File: config.mk
export PLATFORM = ihp-sg13g2
export DESIGN_NAME = ysyx_22040237_gpr_dump
export DESIGN_NICKNAME = d
export VERILOG_FILES = /design/src/rtl/ysyx_22040237_gpr_dump.sv
export SDC_FILE = /design/constraint.sdc
export NUM_CORES = 1
export LEC_CHECK = 0
export ABC_AREA = 1
export BUFFER_PORTS_ARGS = -buffer_cell sg13g2_buf_2
export CORE_MARGIN = 35
export CORE_UTILIZATION = 35
export DETAILED_ROUTE_END_ITERATION = 16
export SETUP_SLACK_MARGIN = 0.05
export SLEW_MARGIN = 30
export SYNTH_ARGS = -nofsm -noshare
export SYNTH_HDL_FRONTEND = slang
export SYNTH_SLANG_ARGS = --single-unit
export TNS_END_PERCENT = 5
File: constraint.sdc
create_clock -name clk -period 2.2 [get_ports clk]
set_input_delay 0.22 -clock clk [delete_from_list [all_inputs] [get_ports clk]]
set_output_delay 0.22 -clock clk [all_outputs]
set_load 0.01 [all_outputs]
File: src/rtl/ysyx_22040237_gpr_dump.sv
// ysyx_22040237_gpr_dump
//
// Purpose:
//   Sequential reader for the GPR file. On a start request, it walks the
//   register-file read port from x0 to x(NREG-1). It then appends a PC
//   snapshot taken at start time. Each value is streamed out as one entry
//   on a valid/ready channel, for debug and difftest use.
//
// Ports:
//   clk         sole clock, rising edge
//   rst_n       asynchronous active-low reset
//   dump_req    start request, honoured only when idle
//   dump_abort  cancels a dump that is in READ or SEND
//   pc          current PC, snapshotted when a dump starts
//   rd_en       register-file read enable (READ state only)
//   rd_addr     register-file read address
//   rd_data     register-file read data, combinational from rd_addr
//   out_valid   stream entry valid
//   out_ready   stream consumer ready
//   out_idx     entry index: 0..NREG-1 are GPRs, NREG is the PC
//   out_data    entry value
//   out_last    marks the PC entry
//   dump_busy   high while a dump is in progress (READ/SEND/DONE)
//   dump_done   one-cycle pulse when a dump completes
module ysyx_22040237_gpr_dump #(
  parameter int NREG = 32,
  parameter int DW   = 64
) (
  input  logic          clk,
  input  logic          rst_n,
  input  logic          dump_req,
  input  logic          dump_abort,
  input  logic [DW-1:0] pc,
  output logic          rd_en,
  output logic [4:0]    rd_addr,
  input  logic [DW-1:0] rd_data,
  output logic          out_valid,
  input  logic          out_ready,
  output logic [5:0]    out_idx,
  output logic [DW-1:0] out_data,
  output logic          out_last,
  output logic          dump_busy,
  output logic          dump_done
);

  typedef enum logic [1:0] {
    S_IDLE,
    S_READ,
    S_SEND,
    S_DONE
  } state_e;

  localparam logic [5:0] LAST_IDX = 6'(NREG);

  state_e        state_q;
  logic [5:0]    idx_q;
  logic [DW-1:0] pc_snap_q;
  logic [DW-1:0] data_q;
  logic          last_q;
  logic [DW-1:0] data_d;

  // Entry value selected during READ: x0 is hard-wired zero, regular GPRs
  // come live from the read port, and the final entry is the PC snapshot.
  always_comb begin
    data_d = rd_data;
    if (idx_q == 6'd0) begin
      data_d = '0;
    end else if (idx_q == LAST_IDX) begin
      data_d = pc_snap_q;
    end
  end

  always_ff @(posedge clk or negedge rst_n) begin
    if (!rst_n) begin
      state_q   <= S_IDLE;
      idx_q     <= 6'd0;
      pc_snap_q <= '0;
      data_q    <= '0;
      last_q    <= 1'b0;
    end else begin
      case (state_q)
        S_IDLE: begin
          if (dump_req) begin
            state_q   <= S_READ;
            idx_q     <= 6'd0;
            pc_snap_q <= pc;
          end
        end
        S_READ: begin
          if (dump_abort) begin
            state_q <= S_IDLE;
          end else begin
            data_q  <= data_d;
            last_q  <= (idx_q == LAST_IDX);
            state_q <= S_SEND;
          end
        end
        S_SEND: begin
          // Abort wins over a handshake in the same cycle.
          if (dump_abort) begin
            state_q <= S_IDLE;
          end else if (out_ready) begin
            if (idx_q == LAST_IDX) begin
              state_q <= S_DONE;
            end else begin
              idx_q   <= idx_q + 6'd1;
              state_q <= S_READ;
            end
          end
        end
        S_DONE: begin
          state_q <= S_IDLE;
        end
        default: begin
          state_q <= S_IDLE;
        end
      endcase
    end
  end

  // All outputs decode directly from registered state.
  // As a result, they clear as soon as reset is asserted.
  assign rd_en     = (state_q == S_READ);
  assign rd_addr   = (state_q == S_READ) ? idx_q[4:0] : 5'd0;
  assign out_valid = (state_q == S_SEND);
  assign out_idx   = idx_q;
  assign out_data  = data_q;
  assign out_last  = last_q && (state_q == S_SEND);
  assign dump_busy = (state_q != S_IDLE);
  assign dump_done = (state_q == S_DONE);

endmodule

Word-level counts from Yosys, hierarchy flattened
Cells that the tools add are included.
Widths: inputs -> output; s select.
{ "word_totals": {"register_bits": 137, "latchBits": 0, "ram_bits": 0, "mem_bits_ro": 0, "in_bits": 133, "out_inout_bits": 80, "elab_cells": 39, "memories": 0} }
{ "classes": {"n_addsub": 1, "n_mul": 0, "n_div": 0, "order_cmp": 0, "n_eq_ne": 9, "shift": 0, "mux": 14, "bitwise": 1, "n_reduce_logical": 9} }
{ "ops": {"columns": ["cell", "n"], "rows": [
  ["$mux 64", 2],
  ["$mux 6", 4],
  ["$pmux 6 s2", 1],
  ["$mux 2", 5],
  ["$pmux 2 s4", 1],
  ["$add 6x1->6 const B", 1],
  ["$eq 6x6->1 const B", 1],
  ["$logic_not 6->1", 1],
  ["$ne 2x2->1 const B", 3],
  ["$reduce_and 2->1", 3],
  ["$mux 5", 1],
  ["$reduce_and 5->1", 1],
  ["$eq 2x2->1 const B", 2],
  ["$reduce_bool 2->1", 2],
  ["$ne 3x2->1 const B", 1],
  ["$eq 2x1->1 const B", 1],
  ["$logic_not 2->1", 1],
  ["$ne 2x1->1 const B", 1],
  ["$logic_and 1x1->1", 1],
  ["$not 1->1", 1]
]} }

Depth between registers and ports, before layout
Gate-level depths: netlist of the first run.
{ "depth": {"depth_word": 5, "ltp_mapped": 10} }

Worst setup path after synthesis of the first run
No wires, ideal clock.
{ "synth_timing": {"kind": "register -> register", "from": "register state_q[0]", "to": "register data_q[40], in the netlist out_data[40]", "setup_time_ns": 0.126, "arrival_time_ns": 0.867, "path_slack_ns": 1.207, "stages_incl_launch_ff": 11, "path_cell_list": "dfrbpq_1 -> inv_2 -> nor2_2 -> inv_4 -> nor2_2 -> inv_2 -> nor2_2 -> buf_8 -> buf_16 -> nand2_2 -> o21ai_1"} }
{ "synth_via": {"elab_chain_cells": 2} }
{ "synth_lines": {"columns": ["element", "line_no", "text"], "rows": [
  ["from (decl)", "55", "state_e state_q;"],
  ["from (signal assigned)", "75", "state_q <= S_IDLE;"],
  ["from (signal assigned)", "84", "state_q <= S_READ;"],
  ["from (signal assigned)", "91", "state_q <= S_IDLE;"],
  ["$eq 2x1->1", null, null],
  ["net rd_en", "34", "output logic rd_en,"],
  ["$reduce_and 2->1 (no line)", null, null],
  ["to (signal assigned)", "93", "data_q <= data_d;"],
  ["to (decl)", "58", "logic [DW-1:0] data_q;"]
]} }
The timed path passes the listed nets, and every way through them passes these cells.
A chain may end at the register's enable or synchronous reset.

Worst setup path after layout of the first run
{ "layout_timing": {"from": "register state_q[0]", "to": "register data_q[46], in the netlist out_data[46]"} }
{ "layout_via": {"elab_chain_cells": 2} }
{ "layout_lines": {"columns": ["element", "line_no", "text"], "rows": [
  ["$eq 2x1->1", "81", "case (state_q)"],
  ["$reduce_and 2->1 (no line)", null, null]
]} }
No other way between the ends.

==> metrics, run 1 <==
Slew HR=85.5%; commonest non-fill, non-tap cell in the layout=buf_2; GRT overflow=0; sequential cell area=6710 um^2; vias per cell=between 5 and 6; Metal4 wire length=608 um; pre-CTS WS=between 700 and 800 ps; CTS buffer count=49; gr usage total=~6.3%; Leakage Power=1220 nW; Max Transition Viols Final=0; net count after synthesis=~850; clock share of power=a little under a third; vias=5532; RSZ-0062 raised after global routing=false; Placer Congestion=0.532; CTS H-tree depth=5; HP Class=in2reg; Internal Power=just under 8 mW; pins over their fanout limit=1; endpoints failing setup=0; Setup TNS=0 ps; area of the multi-input gates=4310 um^2; drt wl/cell=~30 um; R2R depth=10; critical path capture point type=register; Post-DP Area=approximately 14000 um^2; post-DP HPWL=25700 um; Inserted Diodes=0; clk sinks=137; Achievable Freq=0.699 GHz; fin nets=1154; flops & latches, synth=137; worst skew pair latency=370 ps; Synth Cell Area=roughly 12000 um^2; clk buf depth=3; CTS tree=built; final hold vios=0; Unique masters post-synth=23; Starting Density=between 30% and 40%; clock-pin slew on the worst setup and hold paths=20 ps; # Max-Cap Violations=0; Routed Antenna Nets=0; hold_sp=pc[19]; Crit Path Max Fanout=7; FILL cells=2003; failing checks=max-fanout violations; Hold EP=pc_snap_q[19]$_DFFE_PN0P_; first-pass GRT wire length=around 45000 um; Sw Pwr=2.19 mW; vias in the first global route=5878; DIE HEIGHT=255 um; Sw Ratio=22.0%; tap cell count=0; Metal3 WL=12500 um; Simple-Gate Fraction of Synth Area=23.5%; port bufs=around 210; total chip power=9.93 mW; r2r endpoint=out_data[46]$_DFFE_PN0P_; hold depth=3; Compound-Gate Fraction of Synth Area=8.66%; Die ar.=between 60000 and 70000 um^2; largest net degree at the start of global routing=17; reg-to-reg setup timing slack=770 ps; Hold WS=about 29 ps; Die W=between 200 and 300 um; FP Rows=48; most frequent cells in the layout=buf_2 (218), dfrbpq_1 (137), nand2_1 (124); worst slew pin tran=approximately 360 ps; register area share after synthesis=56.2%; YS warnings=1; core area=around 33000 um^2; 1st-iter DRT viols=242; post-route setup slack=approximately 770 ps; Crit path arrival time=1670 ps; sequential share of power=51.0%; initial antenna violation count=0; share of cells above drive strength 1=32.9%; skew final=approximately 4.6 ps; outcome=finished, violations left; root buf cell=buf_8; Comb pwr share=18.1%; period utilisation layout=65.1%; WL final=slightly above 30000 um; Design Area, Final=15500 um^2; worst vdd ir=12.8 mV; post-synthesis mux area share=3.95%; crit start category=register; post-cts sizing count=0; Min Clock Period, post-route=between 1000 and 1500 ps; area delta synth->final=29.7%; xor-xnor portion of the synthesized cell area=0%; crit path kind=reg2reg; WP data required=2440 ps; # IOs=around 210; pwr/cell area=641 nW/um^2; wire length on Metal2=18000 um; DRT Pass-1 Iters=4; Syn Area/Cell=roughly 17 um^2; cell count after synthesis=713; DRC violations left=0; Worst R2R Start=state_q[0]$_DFFE_PN0P_; main combinational cell family by area after synthesis=simple AND/OR/NAND/NOR gates
-- critical path, cell delays in order, from the launching register on --
cell and delay (ps):
dfrbpq_1 190, inv_2 40, nor2_2 80, inv_4 50, nor2_2 90, inv_2 90, nor2_2 160, buf_1 200
buf_1 220, nand2_2 70, o21ai_1 90
-- area by class of cell --
class / instances / area share, %
Timing Repair Buffer: 298 / 16.9
Clock inverter: 9 / 0.316
Multi-Input combinational cell: 483 / 27.8
Clock buffer: 49 / 9.71
Sequential cell: 137 / 43.3
Inverter: 52 / 1.89
-- metal layers --
metal   vias to the layer above  global-route usage, %  part of all wire (%)
Metal5                        -                      0                     0
Metal4                        0                      0                   2.0
Metal3                       73                   9.34                    40
Metal2                     2473                   16.5                    58
Metal1                     2986                      -                     -
-- Yosys cell counts (all sizes together) --
cell | n | area (um^2)
nand2 | 185 | 1560
dfrbpq | 137 | 6710
nor2 | 117 | 864
o21ai | 70 | 635
inv | 52 | 292
a21oi | 44 | 399
buf | 41 | 631
nand2b | 28 | 254
mux2 | 26 | 472
nor2b | 5 | 45.4
nand3 | 3 | 27.2
nor3 | 2 | 18.1
nand3b | 1 | 12.7
nand4 | 1 | 10.9
or2 | 1 | 9.07
-- repair_timing --
action / 4_1_cts / 5_1_grt
hold buffers: 0 / 3
hold endpoints to repair: 0 / 3
setup buffers: 0 / 0
-- worst max-delay path by stage --
| stage | startpoint | to | slack [ps] | depth (start not counted) |
|---|---|---|---|---|
| 5_1_grt | state_q[0]$_DFFE_PN0P_ | out_data[40]$_DFFE_PN0P_ | 570 | 10 |
| 4_1_cts | state_q[0]$_DFFE_PN0P_ | out_data[40]$_DFFE_PN0P_ | 730 | 10 |
| 6_report | state_q[0]$_DFFE_PN0P_ | out_data[46]$_DFFE_PN0P_ | 770 | 10 |
| 3_5_place_dp | state_q[0]$_DFFE_PN0P_ | out_data[47]$_DFFE_PN0P_ | 730 | 10 |
| 2_1_floorplan | state_q[0]$_DFFE_PN0P_ | out_data[40]$_DFFE_PN0P_ | 1210 | 10 |
| 3_3_place_gp | state_q[0]$_DFFE_PN0P_ | out_data[47]$_DFFE_PN0P_ | 780 | 10 |
-- flip-flops by register name, indices dropped and copies added (netlist names) --
name and count:
out_data 64, state_q 2, pc_snap_q 64, last_q 1, out_idx 6
-- power groups by stage --
stage	clock network [mW]	registers, mW	logic [mW]
3_3_place_gp	0	5.07	1.81
5_1_grt	3.24	5.14	2.02
4_1_cts	3.11	5.07	1.84
2_1_floorplan	0	5.12	0.965
6_report	3.07	5.06	1.79
3_5_place_dp	0	5.09	1.83
-- logic make-up (layout without fill, tap and decap cells) --
group	Yosys count	after routing
AND/OR/NAND/NOR	343	343
multiplexers	26	26
buffers and inverters	93	408
AO/OA/AOI/OAI	114	114
flip-flops	137	137
-- per-stage QoR --
stage / utilization (%) / instances
after floorplan: - / 713
after global placement: 41.5 / 967
after detailed placement: 41.5 / 967
after CTS: 46.2 / 1025
after global routing: 46.3 / 1028
final: 46.3 / 1028
No activity file was read; power rests on OpenSTA's default activity.
==> run 2, diff against run 1 <==
==> constraint.sdc (replaced) <==
create_clock -name clk -period 1.16 [get_ports clk]
set_input_delay 0.116 -clock clk [delete_from_list [all_inputs] [get_ports clk]]
set_output_delay 0.116 -clock clk [all_outputs]
set_load 0.01 [all_outputs]
==> run 2 against run 1 <==
  * The flow still finishes with violations (max-fanout violations)
  * Sequential share of layout area shrank 6.5 points
  * Non-clock buffer count grew 170
  * Critical path depth is the same
  * Sequential power grew 90%
  * Maximum frequency grew 25%
  * Critical path type unchanged
==> metrics, run 2 (synthesis results as in run 1) <==
Setup crit start=state_q[0]$_DFFE_PN0P_; 1st-iter DRT viols=350; worst slew pin tran=approximately 230 ps; share of cells above drive strength 1=approximately 33%; CTS buffer count=49; first-pass GRT wire length=slightly below 50000 um; core area=33400 um^2; endpoints failing setup=0; clk sinks=~140; pins over their fanout limit=1; # Max-Cap Violations=0; crit start category=register; # IOs=213; crit path kind=reg2reg; clock-pin slew on the worst setup and hold paths=roughly 30 ps; post-DP HPWL=25900 um; final hold vios=0; worst skew pair latency=370 ps; Achievable Freq=0.874 GHz; GR Util Metal2=roughly 18%; pre-CTS WS=-1.65 ps; Inserted Diodes=0; Metal3 WL=13400 um; wire length on Metal2=19700 um; Worst R2R Start=state_q[0]$_DFFE_PN0P_; CTS tree=built; layer with the highest usage=Metal2; Slew HR=90.7%; Die W=255 um; tap cell count=0; Die ar.=64900 um^2; WL final=34300 um; FILL cells=1787; Final Core Density=54.6%; GR Layer Usage Metal3=9.87%; Min Clock Period, post-route=~1100 ps; pwr/cell area=1070 nW/um^2; most frequent cells in the layout=buf_2 (241), dfrbpq_1 (135), dlygate4sd3_1 (129); Placer Congestion=~0.54; reg-to-reg setup timing slack=20 ps; Metal4 Usage GRT=less than 1%; DIE HEIGHT=about 250 um; RSZ-0062 raised after global routing=true; skew final=11.7 ps; commonest non-fill, non-tap cell in the layout=buf_2; Metal4 wire length=between 1000 and 1500 um; post-route setup slack=16.2 ps; period utilisation layout=approximately 100%; DRT Pass-1 Iters=4; CTS H-tree depth=5; Starting Density=~36%; HP Class=in2reg; drt wl/cell=approximately 29 um; DRC violations left=0; Routed Antenna Nets=0; Max Transition Viols Final=0; total chip power=roughly 20 mW; hold_sp=rd_data[44]; outcome=finished, violations left; gr usage total=just under 7%; FP Rows=48; Crit path arrival time=1370 ps; vias per cell=roughly 5.3; critical path capture point type=register; vias=6341; port bufs=212; Crit Path Max Fanout=8; failing checks=max-fanout violations; initial antenna violation count=0; Leakage Power=around 1100 nW; vias in the first global route=6565; clk buf depth=3; WP data required=1390 ps; GRT overflow=0; fin nets=1324; root buf cell=buf_8; largest net degree at the start of global routing=17; area delta synth->final=52.9%; worst vdd ir=20.2 mV
[run 2: changes by cell type in the layout (fill, tap and decap cells not counted), moves of 2 or more]
cell,change
nand2_1,-3
dlygate4sd3_1,+126
dfrbpq_2,+2
buf_4,+13
buf_8,+12
buf_2,+23
nand2_2,+3
buf_1,-5
dfrbpq_1,-2
[run 2: final cells by class]
type	count	area, um^2	share of cell area [%]
clock buffer	49	1500	8.24
clock inverter	9	49.0	0.268
inverter	52	296	1.62
multi-input combinational	483	4330	23.7
sequential	137	6720	36.8
timing repair buffer	468	5370	29.4
[run 2: worst paths after layout]
path                                             to  cells after the start
min in group asynchronous   out_data[4]$_DFFE_PN0P_                      2
min                        out_data[44]$_DFFE_PN0P_                      4
max reg2reg                out_data[59]$_DFFE_PN0P_                     10
max in group asynchronous  out_data[54]$_DFFE_PN0P_                      3
max                        out_data[59]$_DFFE_PN0P_                     10
min reg2reg                out_data[19]$_DFFE_PN0P_                      2
[run 2: timing repair]
action	in CTS	in global routing
setup buffers	3	14
setup endpoints to repair	58	80
resized for setup	7	30
hold endpoints to repair	128	0
pin swaps	2	5
hold buffers	129	0
[run 2: metrics by stage]
stage / setup TNS, ps / area [um^2] / hold WS [ps] / cells
floorplan: 0 / 11900 / 213 / 713
global placement: 0 / 14300 / 276 / 994
detailed placement: -1.65 / 14300 / 280 / 994
CTS: 0 / 18000 / 29.8 / 1184
global route: -1150 / 18300 / 22.7 / 1198
finish: 0 / 18300 / 37.6 / 1198
[run 2: where the power goes]
group          switching, mW  internal [mW]
sequential             0.552           9.08
combinational           2.07           1.97
clock                   1.73           4.10
[run 2: worst max-delay path, cell delays in order (launching register included)]
cell and delay (ps):
dfrbpq_2 200, inv_4 30, nor2_2 80, inv_4 50, nor2_2 80, inv_2 40
nor2_2 110, buf_2 140, buf_8 100, nand2_2 50, o21ai_1 110
[run 2: routing by layer]
| layer | part of all wire (%) | up-vias |
|---|---|---|
| Metal5 | 0 | - |
| Metal4 | 3.4 | 0 |
| Metal3 | 39 | 140 |
| Metal2 | 57 | 2876 |
| Metal1 | - | 3325 |
